<file path="src/rtl/multicycle_ctrl.sv">
// Sequencing controller for the multicycle RV32I datapath: one FSM steps each
// instruction through fetch/decode/execute/memory/writeback and drives the datapath.
module multicycle_ctrl #(
  parameter int unsigned TIMEOUT_CYCLES = 16,
  parameter int unsigned CNT_W          = 5
) (
  input  logic       clk,
  input  logic       rst_n,
  input  logic [6:0] op,
  input  logic       zero,
  input  logic       mem_ready,
  output logic       mem_req,
  output logic       PCWrite,
  output logic       IRWrite,
  output logic       RegWrite,
  output logic       MemWrite,
  output logic       AdrSrc,
  output logic [1:0] ResultSrc,
  output logic [1:0] ALUSrcA,
  output logic [1:0] ALUSrcB,
  output logic [1:0] ALUOp,
  output logic [1:0] ImmSrc,
  output logic       instr_done,
  output logic       error
);

  localparam logic [6:0] OP_LW  = 7'b0000011;
  localparam logic [6:0] OP_SW  = 7'b0100011;
  localparam logic [6:0] OP_R   = 7'b0110011;
  localparam logic [6:0] OP_I   = 7'b0010011;
  localparam logic [6:0] OP_BEQ = 7'b1100011;
  localparam logic [6:0] OP_JAL = 7'b1101111;

  typedef enum logic [3:0] {
    S_FETCH, S_DECODE, S_MEMADR, S_MEMREAD, S_MEMWB, S_MEMWRITE,
    S_EXECR, S_EXECI, S_ALUWB, S_BEQ, S_JAL, S_ERROR
  } state_t;

  state_t           r_state;
  state_t           w_state_nxt;
  logic [CNT_W-1:0] r_cnt;
  logic [CNT_W-1:0] w_cnt_nxt;
  logic             w_mem_wait;
  logic             w_timeout;

  logic w_mem_req, w_pcwrite, w_irwrite, w_regwrite, w_memwrite, w_done;

  // State and wait-counter registers
  always_ff @(posedge clk or negedge rst_n) begin
    if (!rst_n) begin
      r_state <= S_FETCH;
      r_cnt   <= '0;
    end else begin
      r_state <= w_state_nxt;
      r_cnt   <= w_cnt_nxt;
    end
  end

  assign w_mem_wait = (r_state == S_FETCH) || (r_state == S_MEMREAD) ||
                      (r_state == S_MEMWRITE);
  // Last allowed cycle still completes if mem_ready arrives; only a miss there traps.
  assign w_timeout  = !mem_ready && (r_cnt == CNT_W'(TIMEOUT_CYCLES - 1));

  // Next state and Moore/ready-qualified decode
  always_comb begin
    w_state_nxt = r_state;
    w_mem_req   = 1'b0;
    w_pcwrite   = 1'b0;
    w_irwrite   = 1'b0;
    w_regwrite  = 1'b0;
    w_memwrite  = 1'b0;
    w_done      = 1'b0;
    AdrSrc      = 1'b0;
    ResultSrc   = 2'b00;
    ALUSrcA     = 2'b00;
    ALUSrcB     = 2'b00;
    ALUOp       = 2'b00;
    error       = 1'b0;
    unique case (r_state)
      S_FETCH: begin
        w_mem_req = 1'b1;
        ALUSrcB   = 2'b10;
        ResultSrc = 2'b10;
        w_irwrite = mem_ready;
        w_pcwrite = mem_ready;
        if (mem_ready)      w_state_nxt = S_DECODE;
        else if (w_timeout) w_state_nxt = S_ERROR;
      end
      S_DECODE: begin
        ALUSrcA = 2'b01;
        ALUSrcB = 2'b01;
        unique case (op)
          OP_LW, OP_SW: w_state_nxt = S_MEMADR;
          OP_R:         w_state_nxt = S_EXECR;
          OP_I:         w_state_nxt = S_EXECI;
          OP_BEQ:       w_state_nxt = S_BEQ;
          OP_JAL:       w_state_nxt = S_JAL;
          default:      w_state_nxt = S_ERROR;
        endcase
      end
      S_MEMADR: begin
        ALUSrcA = 2'b10;
        ALUSrcB = 2'b01;
        if (op == OP_LW)      w_state_nxt = S_MEMREAD;
        else if (op == OP_SW) w_state_nxt = S_MEMWRITE;
        else                  w_state_nxt = S_ERROR;
      end
      S_MEMREAD: begin
        w_mem_req = 1'b1;
        AdrSrc    = 1'b1;
        if (mem_ready)      w_state_nxt = S_MEMWB;
        else if (w_timeout) w_state_nxt = S_ERROR;
      end
      S_MEMWB: begin
        ResultSrc   = 2'b01;
        w_regwrite  = 1'b1;
        w_done      = 1'b1;
        w_state_nxt = S_FETCH;
      end
      S_MEMWRITE: begin
        w_mem_req  = 1'b1;
        AdrSrc     = 1'b1;
        w_memwrite = 1'b1;
        w_done     = mem_ready;
        if (mem_ready)      w_state_nxt = S_FETCH;
        else if (w_timeout) w_state_nxt = S_ERROR;
      end
      S_EXECR: begin
        ALUSrcA     = 2'b10;
        ALUOp       = 2'b10;
        w_state_nxt = S_ALUWB;
      end
      S_EXECI: begin
        ALUSrcA     = 2'b10;
        ALUSrcB     = 2'b01;
        ALUOp       = 2'b10;
        w_state_nxt = S_ALUWB;
      end
      S_ALUWB: begin
        w_regwrite  = 1'b1;
        w_done      = 1'b1;
        w_state_nxt = S_FETCH;
      end
      S_BEQ: begin
        ALUSrcA     = 2'b10;
        ALUOp       = 2'b01;
        w_pcwrite   = zero;
        w_done      = 1'b1;
        w_state_nxt = S_FETCH;
      end
      S_JAL: begin
        ALUSrcA     = 2'b01;
        ALUSrcB     = 2'b10;
        w_pcwrite   = 1'b1;
        w_state_nxt = S_ALUWB;
      end
      S_ERROR: error = 1'b1;
      default: w_state_nxt = S_ERROR;
    endcase

    // Counter restarts on every state change and counts unanswered memory cycles.
    if (w_state_nxt != r_state)       w_cnt_nxt = '0;
    else if (w_mem_wait && !mem_ready) w_cnt_nxt = r_cnt + CNT_W'(1);
    else                               w_cnt_nxt = r_cnt;
  end

  // Immediate format straight from the opcode
  always_comb begin
    unique case (op)
      OP_SW:   ImmSrc = 2'b01;
      OP_BEQ:  ImmSrc = 2'b10;
      OP_JAL:  ImmSrc = 2'b11;
      default: ImmSrc = 2'b00;
    endcase
  end

  // Strobes are forced low for as long as reset is held.
  assign mem_req    = w_mem_req  & rst_n;
  assign PCWrite    = w_pcwrite  & rst_n;
  assign IRWrite    = w_irwrite  & rst_n;
  assign RegWrite   = w_regwrite & rst_n;
  assign MemWrite   = w_memwrite & rst_n;
  assign instr_done = w_done     & rst_n;

endmodule

</file>
<file path="config.mk">
export PLATFORM = ihp-sg13g2
export DESIGN_NAME = multicycle_ctrl
export DESIGN_NICKNAME = d
export VERILOG_FILES = /design/src/rtl/multicycle_ctrl.sv
export SDC_FILE = /design/constraint.sdc
export NUM_CORES = 1
export LEC_CHECK = 0
export ABC_AREA = 1
export BUFFER_PORTS_ARGS = -buffer_cell sg13g2_buf_2
export CAP_MARGIN = 20
export CORE_MARGIN = 20
export CORE_UTILIZATION = 25
export DETAILED_ROUTE_END_ITERATION = 8
export HOLD_SLACK_MARGIN = 0.08
export PLACE_DENSITY_LB_ADDON = 0.15
export SYNTH_ARGS = -nofsm -noshare
export SYNTH_HDL_FRONTEND = slang
export SYNTH_SLANG_ARGS = --single-unit
</file>
<file path="constraint.sdc">
create_clock -name clk -period 1.87 [get_ports clk]
set_input_delay 0.374 -clock clk [delete_from_list [all_inputs] [get_ports clk]]
set_output_delay 0.374 -clock clk [all_outputs]
set_load 0.03 [all_outputs]
</file>
After elaboration in Yosys (flattened, before gate mapping)
Index checks and enable logic that the tools add are counted.

word-level totals
  flip-flop bits (word level) = 9
  output and inout bits = 18

cells by class
  $add $sub $neg = 1
  eq/ne operators = 19
  muxes and demuxes = 23
  bitwise operators = 6
  reduce and logical (&&, ||, !) cells = 18

operators by type and width
  cell                                                  number
  one-hot mux 4 bit (8 select lines)                    1
  two-way mux 4 bit                                     6
  one-hot mux 4 bit (5 select lines)                    1
  equality test 4 x 3 -> 1 bit (second input constant)  4
  equality test 4 bit (second input constant)           4
  one-hot mux 2 bit (2 select lines)                    4
  equality test 7 x 6 -> 1 bit (second input constant)  2
  equality test 7 bit (second input constant)           2
  OR reduction 2 bit                                    6
  OR reduction 3 bit                                    4
  two-way mux 5 bit                                     2
  equality test 4 x 2 -> 1 bit (second input constant)  2
  equality test 7 x 2 -> 1 bit (second input constant)  1
  equality test 7 x 5 -> 1 bit (second input constant)  1
  bitwise AND 1 bit                                     6
  two-way mux 1 bit                                     6
  one-hot mux 2 bit (3 select lines)                    1
  adder 5 x 1 -> 5 bit (second input constant)          1
  equality test 5 x 4 -> 1 bit (second input constant)  1
  equality test 4 x 1 -> 1 bit (second input constant)  1
  zero test 4 bit                                       1
  inequality test 4 bit                                 1
  OR reduction 4 bit                                    1
  one-hot mux 1 bit (3 select lines)                    1
  other kinds (5)                                       7

Longest topological paths before layout
Gate-level depths: netlist of run 1.

  word-level depth = 7
  depth in mapped cells = 11
  depth with buffers taken out = 11

Worst setup path after synthesis of run 1
No wires, ideal clock.

  path type = reg2out
  start = reg r_state[0]
  end = out PCWrite
  data arrival time = 1000 ps
  required time = 1496 ps
  slack = 496 ps
  stages on the path, launching flop included = 6
  buffers on the path = 0
  cells stage by stage = dfrbpq_1 > inv_2 > nor2_2 > nor2b_1 > a21oi_1 > a21oi_1

between the ends
  cells in the longest elaborated chain, start to end = 3
  elaborated cells between the ends (all ways) = 5
  those cells by class = 2 x eq/ne; 1 x mux; 1 x bitwise; 1 x reduce/logical

RTL lines
  element                                                        line  RTL
  start, declared                                                39    state_t r_state;
  start signal, assigned                                         54    r_state <= w_state_nxt;
  equality test 4 bit / zero test 4 bit (equally long branches)  79    unique case (r_state)
  one-hot mux 1 bit (3 select lines) *                           79
  bitwise AND 1 bit *                                            179   assign PCWrite = w_pcwrite & rst_n;
  end, declared                                                  13    output logic PCWrite,

Every way passes the cells marked *; elsewhere a longest branch is shown, timed or not.

Worst setup path in the final report of run 1
  start = reg r_state[3]
  end = out ALUSrcA[1]

between the ends
  cells in the longest elaborated chain, start to end = 3
  elaborated cells between the ends (all ways) = 9
  those cells by class = 6 x eq/ne; 1 x mux; 2 x reduce/logical

RTL lines
  element                                                                    line  RTL
  equality test 4 x 2 -> 1 bit (tied with other cells)                       79
  OR reduction 4 bit (no line) / OR reduction 2 bit (equally long branches)  --
  one-hot mux 2 bit (2 select lines) *                                       79
  end, declared                                                              19    output logic [1:0] ALUSrcA,

Marks and branches as above.

==> results.tsv, run 1 <==
stage	metric	value	unit
sta	fin_crit	1.48	ns
global_route	pin_count_of_the_biggest_net_entering_global_routing	8	
global_route	first_global_vias	983	
floorplan	dieArea	0.0142	mm2
global_route	grt_antenna_before_repair	0	
drt	wirelength	3660	um
sta	final_max_slew_viol_count	0	
global_route	grt.metal2_usage	10.2	%
yosys	syn-num-nets	158	
yosys	synth.avg_cell_area	10.6	um2
clocking	cts.repair_timing.setup_buffer_count	0	
floorplan	coreArea	0.00595	mm2
yosys	ys.warnings.count	1	
power_and_ir_drop	power.density_cell_area	630	mW/mm2
clocking	cts_root_buffer	sg13g2_buf_4	
critical_path	startpoint	r_state[3]$_DFF_PN0_	
clocking	hold_buffers	0	
place	portBuffers	28	
sta	timing.final.crit_share	79.4	%
clocking	ctsLongestPathBuffers	2	
sta	fanout_violations	0	
final_layout	nFillCells	435	
clocking	tritoncts	done	
critical_path	critPathKind	reg -> out	
drt	via_per_inst	5.37	
global_route	global_route.overflow_total	0	
critical_path	critical_path.reg2reg.startpoint	r_state[3]$_DFF_PN0_	
drt	detailroute.via_count	972	
final_layout	area_growth	20.4	%
clocking	cts_made_buffers	3	
global_route	gr-usage-metal3	5.10	%
power_and_ir_drop	design_power_total	1.18	mW
job	cap_violations	0	
drt	drc	0	
worst_hold_path	beginning_of_the_worst_hold_path	r_cnt[1]$_DFFE_PN0P_	
floorplan	well_tap_count	0	
sta	finalSetupViolations	0	
sta	fin_setup_tns	0	ns
drt	wire_per_inst	20.2	um
clocking	clk_pin_slew_worst_paths	0.04	ns
place	estimated_wirelength_of_the_detail_placed_design	3170	um
critical_path	critPathLaunchType	flip-flop	
final_layout	most_common_cell_after_layout_fill_and_taps_aside	sg13g2_nand2_1	
critical_path	critical_path_peak_fanout	6	
power_and_ir_drop	power.leakage	256	nW
global_route	globalRouteTotalUtil	3.66	%
sta	setup_repair_after_global_routing_missed_its_margin	false	
final_layout	diodes	0	
yosys	synth.lib_cells_used.distinct	19	
final_layout	layout-drive-gt1-share	25.4	%
sta	fmax	673	MHz
floorplan	start_util	26.2	%
place	place.gp.congestion	0.514	
sta	worst_slew_pin_slew	0.202	ns
clocking	worstSkewPairLatency	0.16	ns
yosys	postSynthCellCount	147	
critical_path	worst_ep_required_time	1.50	ns
final_layout	commonest_cells_after_routing_fill_and_taps_aside	sg13g2_nand2_1 (31), sg13g2_buf_2 (28), sg13g2_nor2_1 (24)	
power_and_ir_drop	max-vdd-ir-drop	6690	uV
final_layout	final_net_count	193	
clocking	numClockSinks	9	
floorplan	die_y	119	um
clocking	ctsResizeCount	0	
worst_hold_path	holdCritPathClass	reg -> reg	
sta	max_slew_margin	92.0	%
yosys	postSynthRegisterBits	9	
final_layout	stdcell_area	0.00188	mm2
place	postPlaceCellArea	0.00183	mm2
global_route	gr-usage-metal4	0	%
clocking	cts_max_level	1	
yosys	synth_seq_area_share	28.3	%
critical_path	worst_setup_path_end_kind	output pin	
floorplan	num_rows	20	
sta	final_hold_viol_count	0	
global_route	grt_first_pass_wirelength	5880	um
global_route	routing_layer_with_the_top_usage_in_global_route	Metal2	
yosys	syn_area	0.00156	mm2
drt	antenna_left	0	
floorplan	chipWidth	119	um
critical_path	worstPathArrival	1.11	ns
sta	hold_slack	0.315	ns
outcome	outcome	finished clean	
drt	dr.pass1.iters	4	
drt	detailedRoute.firstIterationViolations	68	
sta	timing.clock.skew	0.000221	ns
floorplan	io_pins	29	
==> registers in the layout (all words and copies together), names as in the netlist <==
register  flops
r_cnt         5
r_state       4
==> synth_stat cells (all sizes together) <==
| library cell | instances | area (um2) |
|---|---|---|
| inv | 25 | 142 |
| a21oi | 9 | 81.6 |
| and3 | 1 | 12.7 |
| nor3 | 4 | 36.3 |
| nand4 | 2 | 21.8 |
| or3 | 1 | 12.7 |
| nand2 | 36 | 279 |
| xor2 | 1 | 14.5 |
| xnor2 | 2 | 29.0 |
| o21ai | 2 | 18.1 |
| dfrbpq | 9 | 441 |
| nor2b | 5 | 45.4 |
| nand3 | 16 | 145 |
| nand2b | 2 | 18.1 |
| nor4 | 1 | 10.9 |
| nor2 | 31 | 250 |
==> report_power, final <==
group	switching (mW)	total, mW	internal, mW
Combinational	0.454	0.692	0.238
Sequential	0.0465	0.389	0.342
Clock	0.0412	0.102	0.0603
==> metrics by stage <==
step	setup slack, ns	cells	util (%)
global route	0.220	181	31.5
detailed placement	0.294	177	30.7
global placement	0.354	177	30.7
floorplan	0.496	147	-
finish	0.385	181	31.5
CTS	0.376	181	31.5
==> final timing paths <==
path                            slack [ns]  cells after the start                    to
worst min-delay path                  0.31                      2  r_cnt[1]$_DFFE_PN0P_
max in group asynchronous             1.21                      2  r_cnt[3]$_DFFE_PN0P_
worst max register to register        0.41                     10  r_cnt[1]$_DFFE_PN0P_
worst min register to register        0.31                      2  r_cnt[1]$_DFFE_PN0P_
min in group asynchronous             0.42                      1  r_state[2]$_DFF_PN0_
worst max-delay path                  0.39                      6            ALUSrcA[1]
==> final cells by class <==
| cell class | instances | area, um2 | share of cell area [%] |
|---|---|---|---|
| clock buffers | 3 | 43.5 | 2.32 |
| clock inverters | 1 | 5.44 | 0.290 |
| inverters | 25 | 142 | 7.54 |
| multi-input cells | 113 | 976 | 52.0 |
| flip-flops and latches | 9 | 441 | 23.5 |
| repair buffers | 30 | 269 | 14.3 |
==> critical path, cell delays in order (launching register included) <==
cell and delay (ns):
sg13g2_dfrbpq_1 0.23, sg13g2_nor2_2 0.15, sg13g2_buf_1 0.14, sg13g2_nand3_1 0.14, sg13g2_inv_2 0.08, sg13g2_or3_1 0.09, sg13g2_buf_2 0.12
==> logic make-up after synthesis <==
family | Yosys count | share of synthesized area, %
and+or+nand+nor | 99 | 53.4
xor gates and xnor gates | 3 | 2.79
buffers and inverters | 25 | 9.08
AOI/OAI and AO/OA | 11 | 6.40
DFF | 9 | 28.3
==> routing by layer <==
layer | wire, um | vias to the layer above
Metal1 | - | 533
Metal2 | 2150 | 429
Metal3 | 1470 | 10
Metal4 | 43 | 0
Metal5 | 0 | -
No activity file was read; power rests on OpenSTA's default activity.
==> run 2, diff against run 1 <==
==> constraint.sdc (replaced) <==
create_clock -name clk -period 1.2 [get_ports clk]
set_input_delay 0.24 -clock clk [delete_from_list [all_inputs] [get_ports clk]]
set_output_delay 0.24 -clock clk [all_outputs]
set_load 0.03 [all_outputs]
==> run 2 against run 1 <==
Compared with the run above:
- highest routed layer unchanged
- the run now ends with negative setup slack unresolved
- via count grew 32%
- worst hold slack worse by 0.072 ns
- critical path depth increased by 6
- critical endpoint is now r_cnt[2]$_DFFE_PN0P_
- sequential power up 52%
- total power increased by 150%
- die area is the same
==> results.tsv, run 2 (same netlist as run 1, synthesis figures left out) <==
stage	metric	value	unit	change
outcome	outcome	finished, violations left		
outcome	violations	negative setup slack		
critical_path	critical_path_cell_list	nor2_2, buf_8, nand2_2, buf_1, nand2_1, nand2_1, nand2_1, nor2_2, xnor2_1, nand3_1, buf_4, nor3_2		
drt	metal4RoutedLength	156	um	+260%
global_route	globalRouteTotalUtil	4.91	%	+1.2 points
critical_path	worstPathArrival	1.36	ns	+0.25 ns
sta	finalSetupViolations	16		+16
place	place.detailed.instances	243		+37%
sta	max_slew_margin	90.7	%	-1.3 points
critical_path	worst_setup_path_end_kind	flip-flop		
sta	final_hold_viol_count	0		unchanged
floorplan	dieArea	0.0142	mm2	unchanged
power_and_ir_drop	design_power_total	2.93	mW	+150%
sta	fmax	762	MHz	
drt	wire_per_inst	19.4	um	-4.2%
final_layout	commonest_cells_after_routing_fill_and_taps_aside	sg13g2_buf_1 (67), sg13g2_buf_2 (26), sg13g2_nand2_1 (21)		
critical_path	register_to_register_setup_slack	-0.11	ns	-0.52 ns
clocking	cts_max_level	1		unchanged
sta	hold_slack	0.243	ns	-0.0724 ns
final_layout	final-instance-count-excl-fill	264		+46%
critical_path	critPathKind	reg -> reg		
global_route	global_route.overflow_total	0		unchanged
final_layout	largest_register_ffs	5		unchanged
clocking	numClockSinks	9		unchanged
critical_path	number_of_cells_on_the_worst_reg_to_reg_path	12		+2
drt	metal2Wirelength	3120	um	+45%
floorplan	die_y	119	um	unchanged
floorplan	io_pins	29		unchanged
power_and_ir_drop	power.leakage	204	nW	-20%
final_layout	most_common_cell_after_layout_fill_and_taps_aside	sg13g2_buf_1		
sta	fin_crit	1.31	ns	
critical_path	critPathLaunchType	flip-flop		
critical_path	worst_ep_required_time	1.25	ns	-0.25 ns
global_route	grt_antenna_before_repair	0		unchanged
sta	layout_setup_ws	-0.113	ns	-0.498 ns
drt	metal3_wirelength	1840	um	+26%
critical_path	critical-path-top-cell-by-count	sg13g2_nand2_1		
power_and_ir_drop	power.density_cell_area	971	mW/mm2	+54%
drt	detailedRoute.firstIterationViolations	111		+63%
drt	via_per_inst	4.86		-9.6%
floorplan	chipWidth	119	um	unchanged
final_layout	final_net_count	276		+43%
final_layout	largestRegisters	r_cnt: 5 flops, r_state: 4 flops		
sta	setup_repair_after_global_routing_missed_its_margin	true		
worst_hold_path	holdCritPathClass	in -> async		
drt	antenna_left	0		unchanged
critical_path	crit_path_top_delay_cell	sg13g2_dfrbpq_2		
drt	drc	0		unchanged
sta	timing.clock.skew	0.00326	ns	+0.00304 ns
sta	fin_setup_tns	-1.14	ns	-1.14 ns
floorplan	num_rows	20		unchanged
sta	final_max_slew_viol_count	0		unchanged
floorplan	coreArea	0.00595	mm2	unchanged
sta	worst_slew_pin_slew	0.234	ns	+0.0327 ns
drt	detailroute.via_count	1282		+32%
sta	timing.final.crit_share	109	%	
final_layout	post_route_core_utilization	50.7	%	+19 points
place	portBuffers	28		unchanged
place	estimated_wirelength_of_the_detail_placed_design	3840	um	+21%
drt	dr.pass1.iters	4		unchanged
place	place.gp.congestion	0.514		about the same
clocking	cts_root_buffer	sg13g2_buf_4		
critical_path	critical_path.reg2reg.startpoint	r_state[2]$_DFF_PN0_		
global_route	first_global_vias	1263		+28%
critical_path	critical_path_peak_fanout	6		unchanged
critical_path	worstReg2RegEnd	r_cnt[2]$_DFFE_PN0P_		
global_route	grt_first_pass_wirelength	7740	um	+32%
drt	wirelength	5120	um	+40%
final_layout	largest_register	r_cnt		
final_layout	layout-drive-gt1-share	38.3	%	+13 points
floorplan	start_util	26.2	%	unchanged
final_layout	diodes	0		unchanged
job	cap_violations	0		unchanged
clocking	ctsLongestPathBuffers	2		unchanged
power_and_ir_drop	max-vdd-ir-drop	39300	uV	+490%
sta	fanout_violations	0		unchanged
clocking	tritoncts	done		
final_layout	area_growth	93.7	%	
clocking	clk_pin_slew_worst_paths	0.04	ns	about the same
critical_path	cp_slowest_stage_delay	0.20	ns	-0.03 ns
clocking	worstSkewPairLatency	0.17	ns	about the same
floorplan	well_tap_count	0		unchanged
global_route	pin_count_of_the_biggest_net_entering_global_routing	9		+1
clocking	cts_made_buffers	3		unchanged
==> run 2: layout make-up <==
type | instances | area [um2]
fillers | 389 | 2930
inverters | 25 | 169
flip-flops and latches | 9 | 448
clock inverters | 1 | 5.44
multi-input cells | 113 | 1100
clock buffers | 3 | 43.5
repair buffers | 113 | 1250
==> run 2: layer usage <==
layer   part of all wire [%]  up-vias  GRT usage, %
Metal5                     0        -             0
Metal3                    36       29          6.55
Metal2                    61      552          14.1
Metal4                   3.0        0             0
Metal1                     -      701             -
==> run 2: worst max path at each step <==
stage	start	to	slack, ns
6_report	r_state[2]$_DFF_PN0_	r_cnt[2]$_DFFE_PN0P_	-0.11
5_1_grt	r_state[2]$_DFF_PN0_	r_cnt[1]$_DFFE_PN0P_	-0.23
3_5_place_dp	op[1]	r_cnt[2]$_DFFE_PN0P_	-0.25
3_3_place_gp	op[1]	r_cnt[0]$_DFFE_PN0P_	-0.19
4_1_cts	r_state[2]$_DFF_PN0_	ALUSrcA[1]	-0.1
2_1_floorplan	r_state[2]$_DFF_PN0_	r_cnt[1]$_DFFE_PN0P_	-0.0005
==> run 2: report_power, final <==
part           switching [mW]  internal [mW]  total (mW)
sequential             0.0472          0.544       0.591
clock                  0.0706         0.0941       0.165
combinational            1.06           1.11        2.18
total                    1.18           1.75        2.93
==> run 2: critical path, delay by kind of cell, from the launching register on <==
family / cells / cell delay, ns
XOR/XNOR: 1 / 0.08
AND/OR/NAND/NOR: 8 / 0.58
flip-flops: 1 / 0.20
buffers and inverters: 3 / 0.33
==> run 2: per-stage QoR <==
| stage | area [um2] | worst slack, ns |
|---|---|---|
| after CTS | 2750 | -0.0983 |
| final | 3020 | -0.113 |
| after floorplan | 1560 | -0.000492 |
| after detailed placement | 2330 | -0.250 |
| after global placement | 2330 | -0.189 |
| after global routing | 3020 | -0.225 |
==> run 2: timing repair <==
action,CTS,global route
resized for setup,55,31
setup endpoints to repair,18,18
cloned,0,0
pin swaps,18,13
hold buffers,0,0
setup buffers,11,9
==> run 3, diff against run 2 <==
==> constraint.sdc (replaced) <==
create_clock -name clk -period 1.2 [get_ports clk]
set_input_delay 0.36 -clock clk [delete_from_list [all_inputs] [get_ports clk]]
set_output_delay 0.36 -clock clk [all_outputs]
set_load 0.03 [all_outputs]
==> run 3 against run 2 <==
Compared with the run above:
- the run still ends with negative setup slack unresolved
- cell area increased by 11%
- clock power about the same
- critical path depth shrank 5
- register-to-register slack worse by 0.02 ns
- clock-buffer cell count unchanged
- global-route usage increased by 0.76 points
- clock skew down 0.0024 ns
- largest power group unchanged
- sequential power shrank 0.8%
==> results.tsv, run 3 (same netlist as run 1, synthesis figures left out) <==
stage	metric	value	unit	change
drt	via_per_inst	4.92		+1.4%
place	postPlaceCellArea	0.00237	mm2	+1.9%
clocking	cts_max_level	1		unchanged
outcome	violations	negative setup slack		
drt	wire_per_inst	20.1	um	+3.6%
power_and_ir_drop	switching_share	40.9	%	+0.71 points
floorplan	start_util	26.2	%	unchanged
sta	timing.clock.skew	0.000826	ns	-0.00244 ns
power_and_ir_drop	power.leakage	192	nW	-6.0%
final_layout	final_net_count	296		+7.2%
global_route	first_global_vias	1383		+9.5%
clocking	cts_root_buffer	sg13g2_buf_4		
sta	worst_slew_pin_slew	0.200	ns	-0.0340 ns
floorplan	io_pins	29		unchanged
floorplan	num_rows	20		unchanged
drt	detailedRoute.firstIterationViolations	141		+27%
drt	routed.top_layer	Metal4		
sta	max_slew_margin	92.0	%	+1.4 points
clocking	tritoncts	done		
sta	layout_setup_ws	-0.187	ns	-0.0736 ns
power_and_ir_drop	internal_power	1.83	mW	+4.6%
outcome	outcome	finished, violations left		
power_and_ir_drop	p_switching	1.27	mW	+7.7%
critical_path	critical_path_peak_fanout	5		-1
sta	fanout_violations	0		unchanged
job	cap_violations	0		unchanged
sta	fin_crit	1.39	ns	+0.0736 ns
power_and_ir_drop	seqPwrFrac	18.9	%	-1.3 points
sta	finalSetupViolations	24		+8
place	portBuffers	28		unchanged
critical_path	worst_setup_path_end_kind	output pin		
drt	wirelength	5700	um	+11%
critical_path	worst_ep_required_time	0.84	ns	-0.41 ns
critical_path	critical_path_cell_list	nor2_2, nand3_1, buf_2, inv_2, buf_1, or3_1, buf_8		
sta	setup_repair_after_global_routing_missed_its_margin	true		
floorplan	dieArea	0.0142	mm2	unchanged
sta	fmax	721	MHz	-5.3%
clocking	ctsLongestPathBuffers	2		unchanged
drt	detailroute.via_count	1398		+9.0%
final_layout	diodes	0		unchanged
drt	antenna_left	0		unchanged
critical_path	critPathLaunchType	flip-flop		
final_layout	largest_register	r_cnt		
final_layout	layout-drive-gt1-share	48.9	%	+11 points
drt	drc	0		unchanged
final_layout	largestRegisters	r_cnt: 5 flops, r_state: 4 flops		
drt	metal3_wirelength	1910	um	+3.4%
drt	dr.pass1.iters	4		unchanged
floorplan	chipWidth	119	um	unchanged
critical_path	worstPathArrival	1.03	ns	-0.33 ns
final_layout	area_growth	115	%	
worst_hold_path	holdCritPathClass	reg -> reg		
critical_path	cp_slowest_stage_delay	0.20	ns	about the same
final_layout	largest_register_ffs	5		unchanged
power_and_ir_drop	max-vdd-ir-drop	12400	uV	-69%
power_and_ir_drop	clock_power_share	5.3	%	-0.3 points
final_layout	commonest_cells_after_routing_fill_and_taps_aside	sg13g2_buf_1 (68), sg13g2_buf_2 (39), sg13g2_nand2_2 (23)		
critical_path	crit_path_top_delay_cell	sg13g2_dfrbpq_2		
drt	metal4RoutedLength	208	um	+33%
clocking	clk_pin_slew_worst_paths	0.04	ns	about the same
power_and_ir_drop	combPwrFrac	75.9	%	+1.7 points
floorplan	coreArea	0.00595	mm2	unchanged
floorplan	well_tap_count	0		unchanged
global_route	grt_first_pass_wirelength	8940	um	+15%
critical_path	critPathKind	reg -> out		
global_route	pin_count_of_the_biggest_net_entering_global_routing	8		-1
clocking	worstSkewPairLatency	0.16	ns	about the same
global_route	global_route.overflow_total	0		unchanged
sta	timing.final.crit_share	116	%	+6.1 points
final_layout	stdcell_area	0.00335	mm2	+11%
place	estimated_wirelength_of_the_detail_placed_design	3700	um	-3.6%
global_route	globalRouteTotalUtil	5.66	%	+0.76 points
sta	final_hold_viol_count	0		unchanged
clocking	hold_buffers	0		unchanged
global_route	grt_antenna_before_repair	0		unchanged
power_and_ir_drop	power.density_cell_area	926	mW/mm2	-4.7%
critical_path	critPathBufInv	4		+1
floorplan	die_y	119	um	unchanged
drt	metal2Wirelength	3590	um	+15%
place	worst_setup_slack_before_clock_tree_synthesis	-0.285	ns	-0.0357 ns
critical_path	delay_heaviest_family_cp	simple AND/OR/NAND/NOR gates		
clocking	numClockSinks	9		unchanged
final_layout	most_common_cell_after_layout_fill_and_taps_aside	sg13g2_buf_1		
sta	final_max_slew_viol_count	0		unchanged
place	place.gp.congestion	0.489		-4.9%
clocking	cts_made_buffers	3		unchanged
-- run 3: final timing paths --
check | slack (ns) | endpoint | startpoint | cells after the start
max | -0.19 | ALUSrcA[1] | r_state[2]$_DFF_PN0_ | 7
min | 0.40 | r_cnt[2]$_DFFE_PN0P_ | r_cnt[2]$_DFFE_PN0P_ | 3
max reg2reg | -0.13 | r_cnt[1]$_DFFE_PN0P_ | r_state[0]$_DFF_PN0_ | 14
min reg2reg | 0.40 | r_cnt[2]$_DFFE_PN0P_ | r_cnt[2]$_DFFE_PN0P_ | 3
max in group asynchronous | 0.46 | r_cnt[3]$_DFFE_PN0P_ | rst_n | 3
min in group asynchronous | 0.47 | r_state[3]$_DFF_PN0_ | rst_n | 2
-- run 3: worst reg2reg max path, stage delays in order, from the launching register on --
cell	delay [ns]
sg13g2_dfrbpq_2	0.20
sg13g2_inv_2	0.04
sg13g2_buf_1	0.10
sg13g2_nand3_1	0.07
sg13g2_buf_2	0.09
sg13g2_inv_2	0.03
sg13g2_buf_2	0.08
sg13g2_nand2_1	0.04
sg13g2_nand3_1	0.07
sg13g2_nor2b_1	0.10
sg13g2_nor2b_1	0.05
sg13g2_nor2_1	0.07
sg13g2_nand3_1	0.09
sg13g2_buf_4	0.11
sg13g2_nor3_2	0.07
-- run 3: layer usage --
layer	vias to the layer above	track usage (%)
Metal5	-	0
Metal4	0	0.137
Metal3	47	6.86
Metal2	609	17.1
Metal1	742	-
-- run 3: what timing repair did --
action	in CTS	in global routing
gates resized for setup	81	44
pin swaps	32	22
setup endpoints to repair	23	26
cloned	0	0
setup buffers	45	7
-- run 3: metrics by stage --
step | power, mW | setup TNS [ns] | utilization [%] | hold WS [ns] | cells
6_report | 3.10 | -2.63 | 56.3 | 0.399 | 284
5_1_grt | 3.31 | -4.38 | 56.3 | 0.421 | 284
4_1_cts | 2.83 | -2.14 | 53.7 | 0.385 | 285
3_5_place_dp | 2.02 | -1.99 | 39.8 | 0.360 | 241
3_3_place_gp | 2.02 | -1.76 | 39.8 | 0.355 | 241
2_1_floorplan | 1.39 | -0.325 | - | 0.279 | 147
-- run 3: area by class of cell --
class | count | area (um2)
inverter | 25 | 172
sequential | 9 | 448
clock buffer | 3 | 43.5
fill | 355 | 2600
timing repair buffer | 133 | 1510
clock inverter | 1 | 5.44
multi-input combinational | 113 | 1170
-- run 3: power groups by stage --
| stage | logic [mW] | registers, mW | clock network (mW) |
|---|---|---|---|
| 2_1_floorplan | 0.806 | 0.586 | 0 |
| 3_3_place_gp | 1.45 | 0.576 | 0 |
| 3_5_place_dp | 1.45 | 0.576 | 0 |
| 4_1_cts | 2.08 | 0.584 | 0.166 |
| 5_1_grt | 2.55 | 0.591 | 0.176 |
| 6_report | 2.35 | 0.586 | 0.163 |
